===== src/rtl/putc_uart_tx.sv =====
// putc character sink: valid/ready byte FIFO feeding an 8N1 LSB-first UART transmitter.
// tx is registered from the next-state values, so the start bit goes out on the edge that pops.
module putc_uart_tx #(
  parameter int CLKS_PER_BIT = 434,
  parameter int DEPTH_LOG2   = 4
) (
  input  logic                  clk,
  input  logic                  rst,
  input  logic                  putc_valid,
  input  logic [7:0]            putc_data,
  output logic                  putc_ready,
  output logic                  tx,
  output logic                  busy,
  output logic [DEPTH_LOG2:0]   fifo_count
);

  localparam int DEPTH  = 1 << DEPTH_LOG2;
  localparam int BAUD_W = $clog2(CLKS_PER_BIT);
  localparam logic [BAUD_W-1:0]   BAUD_LAST  = BAUD_W'(CLKS_PER_BIT - 1);
  localparam logic [DEPTH_LOG2:0] FULL_COUNT = (DEPTH_LOG2 + 1)'(DEPTH);

  typedef enum logic [1:0] {IDLE, START, DATA, STOP} state_t;

  state_t                  state_q, state_d;
  logic [7:0]              mem [DEPTH];
  logic [DEPTH_LOG2-1:0]   wr_ptr_q, wr_ptr_d;
  logic [DEPTH_LOG2-1:0]   rd_ptr_q, rd_ptr_d;
  logic [DEPTH_LOG2:0]     count_q, count_d;
  logic [BAUD_W-1:0]       baud_q, baud_d;
  logic [2:0]              bit_idx_q, bit_idx_d;
  logic [7:0]              shift_q, shift_d;
  logic                    tx_q, tx_d;
  logic                    push, pop, fifo_empty, baud_done;

  assign fifo_empty = (count_q == '0);
  assign putc_ready = (count_q != FULL_COUNT);
  assign push       = putc_valid && putc_ready;
  assign baud_done  = (baud_q == BAUD_LAST);

  assign tx         = tx_q;
  assign busy       = (state_q != IDLE) || !fifo_empty;
  assign fifo_count = count_q;

  always_comb begin
    state_d   = state_q;
    baud_d    = baud_q + 1'b1;
    bit_idx_d = bit_idx_q;
    shift_d   = shift_q;
    pop       = 1'b0;

    case (state_q)
      IDLE: begin
        baud_d = '0;
        if (!fifo_empty) begin
          pop     = 1'b1;
          state_d = START;
        end
      end
      START: begin
        if (baud_done) begin
          baud_d    = '0;
          bit_idx_d = '0;
          state_d   = DATA;
        end
      end
      DATA: begin
        if (baud_done) begin
          baud_d = '0;
          if (bit_idx_q == 3'd7) begin
            state_d = STOP;
          end else begin
            bit_idx_d = bit_idx_q + 1'b1;
            shift_d   = {1'b0, shift_q[7:1]};
          end
        end
      end
      STOP: begin
        // Chain straight into the next start bit when more bytes are waiting.
        if (baud_done) begin
          baud_d = '0;
          if (!fifo_empty) begin
            pop     = 1'b1;
            state_d = START;
          end else begin
            state_d = IDLE;
          end
        end
      end
      default: state_d = IDLE;
    endcase

    if (pop) begin
      shift_d = mem[rd_ptr_q];
    end

    wr_ptr_d = push ? wr_ptr_q + 1'b1 : wr_ptr_q;
    rd_ptr_d = pop  ? rd_ptr_q + 1'b1 : rd_ptr_q;

    case ({push, pop})
      2'b10:   count_d = count_q + 1'b1;
      2'b01:   count_d = count_q - 1'b1;
      default: count_d = count_q;
    endcase

    case (state_d)
      START:   tx_d = 1'b0;
      DATA:    tx_d = shift_d[0];
      default: tx_d = 1'b1;
    endcase
  end

  always_ff @(posedge clk) begin
    if (rst) begin
      state_q   <= IDLE;
      wr_ptr_q  <= '0;
      rd_ptr_q  <= '0;
      count_q   <= '0;
      baud_q    <= '0;
      bit_idx_q <= '0;
      shift_q   <= '0;
      tx_q      <= 1'b1;
    end else begin
      state_q   <= state_d;
      wr_ptr_q  <= wr_ptr_d;
      rd_ptr_q  <= rd_ptr_d;
      count_q   <= count_d;
      baud_q    <= baud_d;
      bit_idx_q <= bit_idx_d;
      shift_q   <= shift_d;
      tx_q      <= tx_d;
    end
  end

  always_ff @(posedge clk) begin
    if (push && !rst) begin
      mem[wr_ptr_q] <= putc_data;
    end
  end

endmodule


===== config.mk =====
export PLATFORM = ihp-sg13g2
export DESIGN_NAME = putc_uart_tx
export DESIGN_NICKNAME = d
export VERILOG_FILES = /design/src/rtl/putc_uart_tx.sv
export SDC_FILE = /design/constraint.sdc
export NUM_CORES = 1
export LEC_CHECK = 0
export BUFFER_PORTS_ARGS = -buffer_cell sg13g2_buf_2
export CAP_MARGIN = 5
export CORE_MARGIN = 20
export CORE_UTILIZATION = 60
export CTS_BUF_LIST = sg13g2_buf_2
export DETAILED_ROUTE_END_ITERATION = 7
export GPL_ROUTABILITY_DRIVEN = 1
export GPL_TIMING_DRIVEN = 1
export PLACE_DENSITY = 0.92
export SETUP_SLACK_MARGIN = 0.1
export SYNTH_ARGS = -nofsm -noshare
export SYNTH_HDL_FRONTEND = slang
export SYNTH_SLANG_ARGS = --single-unit

===== constraint.sdc =====
create_clock -name clk -period 3.1 [get_ports clk]
set_input_delay 0.31 -clock clk [delete_from_list [all_inputs] [get_ports clk]]
set_output_delay 0.31 -clock clk [all_outputs]
set_load 0.01 [all_outputs]

==> results.md, run 1 <==
- For this run, the detailed router's first-pass iteration total came to 4.
- The total inserted antenna cells is 0.
- The net count reported at finish is 816.
- The tightest min-delay check is of the input pin to register type.
- The clock tree from TritonCTS is done.
- Buffers placed on the I/O ports in this run total 18.
- The flow ran to the end, but the final reports show violations.
- Setup repair after global routing left no endpoint under its margin.
- In this run the critical register-to-register path is captured at mem[9][6].
- Summing internal, switching and leakage power gives 5.20 mW.
- After detailed routing, the number of remaining DRC violations is 0.
- The clock transition time at the flip-flop clock pins of the worst setup and hold paths is 0.06 ns.
- After synthesis the netlist holds a flip-flop and latch count of approximately 170.
- The checks that failed: fanout limit.
- The later pin in the worst-skew pair is clocked with a latency of 0.44 ns.
- Summing every instance area after synthesis gives 14500 um^2.
- The worst min-delay path startpoint is putc_data[0].
- The number of max-fanout violations in the final report is 1.
- Along the worst hold path, the cell count comes to 2.
- Data arrives at the worst endpoint at 2.25 ns.
- The combinational family with the most area after synthesis is multiplexers.
- The floorplan step set the die height to 196 um.
- The post-detailed-route count of antenna-violating nets is 0.
- The synthesized netlist devotes slightly below 8% of its cell area to simple gates.
- The worst clock skew is 0.0151 ns.
- The number of placed I/O pins is 19.
- The global-route usage over all layers is 8.72%.
- The total overflow reported by the global router is 0.
- The worst hold slack is 0.0817 ns.
- The number of H-tree branching levels is 5.
- A synthesized cell averages 24.6 um^2.
- The global placement routability congestion is 0.512.
- For flop-to-flop paths, the worst setup slack is around 1.2 ns.
- The maximum operating frequency is 0.514 GHz.
- The number of warnings printed during yosys synthesis is 1.
- The detailed placement HPWL is 17800 um.
- The TritonCTS sink count is between 150 and 200.
- The max-slew violation count is 0.
- On the worst path, the slowest cell contributes a delay of 0.56 ns.
- Summing the areas of all compound-gate instances in the mapped netlist gives 3.14% of the synthesized area.
- The vias after detailed routing is 5010.
- The number of rows in the core area is 40.
- The clock period could shrink to 1.95 ns.
- The wire length on Metal4 is between 1000 and 1500 um.
- The number of cells traversed by the worst register-to-register path is 6.
- The worst-case IR drop observed on VDD is 3840 uV.
- The total number of tap cells is 0.
- The number of global-route vias before repair is between 5000 and 6000.
- The tool flagged a number of max-cap violations equal to 0.
- The highest routing layer actually used is Metal4.
- Post-CTS timing repair inserted 0 buffers for setup.
- Clock tree synthesis selected as its root buffer the cell sg13g2_buf_2.
- After synthesis, the share of cell area in mux cells is 25.6%.
- Along the worst path, the maximum fanout reaches 8.
- Setup total negative slack on the finished layout was measured at 0 ns.
- At the pin with the least slew margin, the transition time is 0.853 ns.
- The analysis attributes to cell leakage a power of 553 nW.
- The category of the most critical setup path is register to register.
- The area of the die is about 38000 um^2.
- The global-route wire length before repair is 38200 um.
- The signal on the critical path passes through nor4_2 -> a21oi_2 -> nand2_1 -> nor3_1 -> nand2b_1 -> mux2_1.
- The number of antenna violations at the first check in global routing is 0.
- Cells with a size suffix above 1 make up between 10 and 15% of the layout.
- The fraction of the cycle the final worst path needs is 62.8%.
- The endpoint kind of the worst setup timing path is a register.
- The effective utilization at floorplan is 62.0%.
- The startpoint of the worst-slack reg-to-reg timing path is fifo_count[0].
- The required arrival time at the worst endpoint is 3.41 ns.
- The portion of the post-synthesis area used by sequential elements is a little under three fifths.
- The synthesized design devotes to its leading area cell type 56.6% of total area.
- The number of distinct library cells after synthesis is 40.
- The largest net degree at the start of global routing is 17.
- The worst slew slack as a fraction of its limit is 66.0%.
- The area growth from synthesis to layout is 10.2%.
- The worst hold path terminates at mem[1][0].
- The first routing iteration left 343 violations.
- The final count of negative-setup-slack endpoints is 0.
- Counting every instance in the synthesized netlist gives 592.
- The synthesized netlist devotes under 10% of its cell area to XOR and XNOR gates.
- The die outline width is 196 um.
- After detailed routing, the number of vias per cell comes to 6.18.
- The number of clock buffers added by TritonCTS is 49.
- The detailed router put a total of approximately 13000 um of wire on Metal2.
- Sorting the synthesized cells by area gives the leading types as sg13g2_dfrbpq_1 (57%), sg13g2_mux2_1 (17%), sg13g2_mux4_1 (8.9%), sg13g2_nor2_1 (1.7%), sg13g2_buf_1 (1.6%).
- The ratio of total power to cell area is 324 nW/um^2.
- The largest individual stage delay along the critical path comes from the cell sg13g2_nand2b_1.
- The length of routed Metal3 wiring is 10200 um.
- The aggregate routed wire length is 24700 um.
- The final hold violation count came to 0.
- The category of the worst setup path launch point is a register.
- The post-synthesis cell type with the largest combined area is sg13g2_dfrbpq_1.
- The clock passes through at most 3 buffers.
- Dividing the detail-routed wire length by the instance count gives 30.5 um.
- The area inside the core boundary is 23400 um^2.
-- kinds of logic (layout without fill, tap and decap cells) --
family | count (synthesis) | in the layout
AND/OR/NAND/NOR | 126 | 126
multiplexers | 168 | 168
flip-flops | 168 | 168
buffers and inverters | 65 | 117
XOR/XNOR | 20 | 20
other | 1 | 168
AO/OA/AOI/OAI | 44 | 44
-- cells in the mapped netlist (all sizes together) --
cell,count
tiehi,1
mux2,134
xnor2,11
nand3,11
inv,7
dfrbpq,168
a221oi,2
a21o,2
a21oi,21
mux4,34
buf,58
a22oi,13
nand2,23
and2,5
nor2b,9
nor3,8
nor2,38
and3,2
xor2,9
nor4,5
or4,1
nand4,6
o21ai,6
or3,1
nand3b,1
nand2b,13
or2,2
and4,1
-- report_power, final --
| part | switching, mW | internal, mW | total (mW) |
|---|---|---|---|
| sequential | 0.124 | 3.25 | 3.37 |
| clock | 0.506 | 0.320 | 0.826 |
| combinational | 0.456 | 0.540 | 0.996 |
| total | 1.09 | 4.11 | 5.20 |
-- critical path: cells and delay by family (launching register included) --
kind / cells / cell delay [ns]
simple gates: 4 / 1.12
flops: 1 / 0.28
compound gates: 1 / 0.17
mux: 1 / 0.24
-- per-layer routing --
metal	track usage (%)	vias to the layer above
Metal2	22.6	2358
Metal4	0.555	0
Metal5	0	-
Metal1	-	2531
Metal3	12.9	121
-- cells in the final DEF (no fill, tap or decap), types with 9 or more instances in the layout --
master,Yosys,routed
sg13g2_xor2_1,9,9
sg13g2_a21oi_1,18,18
sg13g2_buf_1,33,32
sg13g2_nor2_1,35,35
sg13g2_inv_1,6,14
sg13g2_nand3_1,11,11
sg13g2_mux2_1,134,134
sg13g2_nand2_1,22,22
sg13g2_nand2b_1,11,11
sg13g2_mux4_1,34,34
sg13g2_a22oi_1,13,13
sg13g2_buf_2,10,68
sg13g2_tiehi,1,168
sg13g2_dfrbpq_1,168,168
sg13g2_xnor2_1,11,11
-- metrics by stage --
stage               area, um^2  std cells  setup WS, ns  utilization [%]
floorplan                15800        759          1.75                -
global placement         15500        753          1.34             66.2
detailed placement       15500        753          1.21             66.2
CTS                      16000        810          1.13             68.3
global route             16000        811          1.04             68.4
finish                   16000        811          1.15             68.4
-- repair_timing --
action | 4_1_cts | 5_1_grt
endpoints found under the setup margin | 0 | 0
resized for setup | 0 | 0
hold endpoints to repair | 0 | 2
hold buffers | 0 | 1
-- registers in the layout (all words and copies together) (netlist names), named ones only --
register,cells
wr_ptr_q,4
baud_q,9
mem,128
fifo_count,5
state_q,2
bit_idx_q,3
tx,1
rd_ptr_q,4
shift_q,8
-- how the worst max path moves through the flow --
stage	startpoint	end	slack, ns
2_1_floorplan	fifo_count[0]	mem[14][0]	1.75
3_3_place_gp	putc_valid	mem[9][0]	1.34
3_5_place_dp	putc_valid	mem[9][6]	1.21
4_1_cts	fifo_count[0]	mem[9][6]	1.13
5_1_grt	fifo_count[0]	mem[9][2]	1.04
6_report	fifo_count[0]	mem[9][6]	1.15
-- layout make-up --
| type | count | area [um^2] |
|---|---|---|
| fillers | 1001 | 7420 |
| flip-flops and latches | 168 | 8230 |
| inverters | 7 | 39.9 |
| tie cells | 168 | 1220 |
| repair buffers | 53 | 435 |
| clock inverters | 8 | 43.5 |
| clock buffers | 49 | 445 |
| multi-input cells | 358 | 5610 |
Note: power is estimated with default switching activity, not from simulation.
==> inputs of run 2 (changes only) <==
Settings changed: CORE_UTILIZATION 60 to 56, PLACE_DENSITY 0.92 to 0.9.
Clock period 3.1 ns to 1.6 ns, I/O delays scaled along.
==> run 2 against run 1 <==
Effect of this change:
- the flow still finishes with violations (fanout limit)
- critical path type is now register to primary output
- die area increased by 5.7%
- hold slack better by 0.013 ns
- largest cell class unchanged
- critical path depth decreased by 1
- clock skew up 0.0030 ns
==> results.md, run 2 (same netlist as run 1, synthesis figures left out) <==
- The final sum of negative setup slack is 0 ns (unchanged).
- The global-route usage over all layers is 8.20% (-0.52 points).
- The routed wirelength normalized by instance count is 29.0 um (-4.9%).
- The slowest stage of the critical path belongs to the cell sg13g2_nor4_2.
- The number of placed I/O pins came to 19 (unchanged).
- The largest net degree at the start of global routing is 17 (unchanged).
- The count of fill cells added during filler insertion was 1088 (+8.7%).
- The most common library cell in the layout ignoring fill and taps is sg13g2_tiehi.
- The global-route wire length before repair was 37400 um (-2.0%).
- The buffers plus inverters on the worst setup path is 2 (+2).
- The TritonCTS sink count is 168 (unchanged).
- The clock tree from TritonCTS is done.
- The die outline width was 201 um (+2.8%).
- The worst path needs 1.47 ns of the cycle, external delays included.
- The net count reported at finish is 855 (+4.8%).
- The maximum operating frequency is 0.680 GHz.
- After layout, the worst path uses 92.0% of the clock period.
- The area growth from synthesis to layout is 13.8%.
- The clock transition time at the flip-flop clock pins of the worst setup and hold paths is 0.06 ns (about the same).
- The post-layout total power is 10.2 mW (+96%).
- The number of antenna violations at the first check in global routing was 0 (unchanged).
- The source-to-sink clock delay at the later pin of the worst-skew pair came to 0.45 ns (about the same).
- The number of max-fanout violations in the final report was 1 (unchanged).
- The number of rows in the core area was 41 (+2.5%).
- The cell family contributing the most delay on the critical path is simple AND/OR/NAND/NOR gates.
- The post-detailed-route count of antenna-violating nets is 0 (unchanged).
- The path category of the worst min-delay check is input pin to register.
- The category of the most critical setup path is register to primary output.
- The die boundary height is 201 um (+2.8%).
- The critical path goes through nor4_2 -> buf_2 -> and2_2 -> nand2_2 -> buf_2.
- The required arrival time at the worst endpoint is 1.44 ns (-1.97 ns).
- The final standard cell area without fillers was 16500 um^2 (+3.2%).
- In this run the critical register-to-register path is launched from fifo_count[3].
- The checks that failed: fanout limit.
- In this run the most critical hold path is launched from putc_data[7].
- The worst clock skew is 0.0181 ns (+0.00302 ns).
- The vias after detailed routing is 5193 (+3.7%).
- The category of the worst setup path launch point is a register.
- The max-slew violation count was 0 (unchanged).
- The number of global-route vias before repair was 5401 (+1.1%).
- The total number of tap cells is 0 (unchanged).
- The effective utilization at floorplan is 58.3% (-3.7 points).
- By instance count, the cell type seen most on the critical path is sg13g2_buf_2.
- The total overflow reported by the global router was 0 (unchanged).
- The number of port buffers is 18 (unchanged).
- The DRC violation count after routing was 0 (unchanged).
- The critical-path maximum fanout is 5 (-3).
- The total inserted antenna cells is 0 (unchanged).
- Setup repair after global routing could not meet its margin everywhere.
- The area of combinational cells with multiple inputs is 5620 um^2 (+0.26%).
- The final hold violation count is 0 (unchanged).
- The largest buffer count on any clock path is 3 (unchanged).
- The flow ran to the end, but the final reports show violations.
- The pre-CTS setup slack is 0.0771 ns (-1.13 ns).
- Tracing the worst setup path back leads to its startpoint at fifo_count[0].
- The area of the die is 40500 um^2 (+5.7%).
- The initial DRC count came to 291 (-15%).
- The ratio of total power to cell area came to 616 nW/um^2 (+90%).
- The number of iterations in the first detailed-routing pass is 4 (unchanged).
- The arrival time of the worst setup path was 1.31 ns (-0.94 ns).
- The max-capacitance violation count was 0 (unchanged).
- The via count normalized by instance count was 6.11 (-1.1%).
- The highest ir drop seen on vdd is 3410 uV (-11%).
- The actual slew at the worst max-slew pin is 0.293 ns (-0.560 ns).
- The register ranked first by flip-flop count is mem.
- The total cell area at the placement stage is 15700 um^2 (+1.3%).
- The fraction of layout instances using a drive strength above 1 was 13.3% (+3.1 points).
- The critical path's largest stage delay is 0.21 ns (-0.35 ns).
- The largest registers in the layout are mem: 128 flops, baud_q: 9 flops, shift_q: 8 flops.
- The buffer cell driving the clock tree root is sg13g2_buf_2.
- The worst path setup slack after routing came to 0.128 ns (-1.03 ns).
- The worst hold slack is 0.0946 ns (+0.0129 ns).
- The total clock buffers created by CTS is 49 (unchanged).
- The endpoint kind of the worst setup timing path is a primary output.
- The aggregate routed wire length is 24600 um (-0.34%).
- The number of H-tree branching levels is 5 (unchanged).
- The detailed placement HPWL is 17700 um (-0.46%).
- The final count of negative-setup-slack endpoints is 0 (unchanged).
- The number of flip-flops in the largest register came to 128 (unchanged).
- The area inside the core boundary is 24900 um^2 (+6.3%).
- The area taken by flip-flops and latches is 8230 um^2 (about the same).
- The library cells used most frequently in the layout, excluding fill and tap cells, are sg13g2_tiehi (168), sg13g2_dfrbpq_1 (167), sg13g2_mux2_1 (134).
- The worst slew slack as a fraction of its limit is 88.3% (+22 points).
- The global placement routability congestion was 0.469 (-8.3%).
- The leakage power was 622 nW (+12%).
-- run 2: worst register-to-register path: stages, from the launching register on --
cell             delay, ns
sg13g2_dfrbpq_1       0.24
sg13g2_nor4_2         0.08
sg13g2_buf_4          0.09
sg13g2_a21oi_2        0.13
sg13g2_nand3_1        0.15
sg13g2_nand2b_2       0.19
sg13g2_nor2b_2        0.09
sg13g2_buf_1          0.17
sg13g2_mux2_1         0.20
-- run 2: worst paths after layout --
check,endpoint,slack [ns],cells after the start
max,busy,0.13,5
min,mem[11][7],0.09,3
max reg2reg,mem[3][5],0.14,8
min reg2reg,shift_q[5],0.30,2
-- run 2: per-stage QoR --
stage / instances / utilization (%)
after floorplan: 759 / -
after detailed placement: 773 / 63.1
after global placement: 773 / 63.1
final: 850 / 66.4
after global routing: 850 / 66.4
after CTS: 841 / 65.7
-- run 2: timing repair --
item,in CTS,in global routing
hold endpoints to repair,16,0
setup endpoints to repair,15,123
setup buffers,4,9
hold buffers,7,0
pin swaps,3,5
gates cloned,0,0
resized for setup,1,18
-- run 2: final cells by class --
type                            instances  share of cell area (%)
Clock inverter                          8                   0.263
Timing Repair Buffer                   92                    5.66
Sequential cell                       168                    49.8
Inverter                                7                   0.241
Tie cell                              168                    7.37
Multi-Input combinational cell        358                    34.0
Clock buffer                           49                    2.69
-- run 2: power breakdown --
group	total, mW	switching (mW)	internal (mW)
Clock	1.60	0.980	0.619
Sequential	6.52	0.220	6.30
Combinational	2.08	0.921	1.15
Total	10.2	2.12	8.07
-- run 2: per-layer routing --
metal / GRT usage [%] / up-vias / wire length, um
Metal5: 0 / - / 0
Metal4: 0.177 / 0 / 1020
Metal3: 12.6 / 154 / 10300
Metal2: 21.0 / 2422 / 13300
Metal1: - / 2617 / -
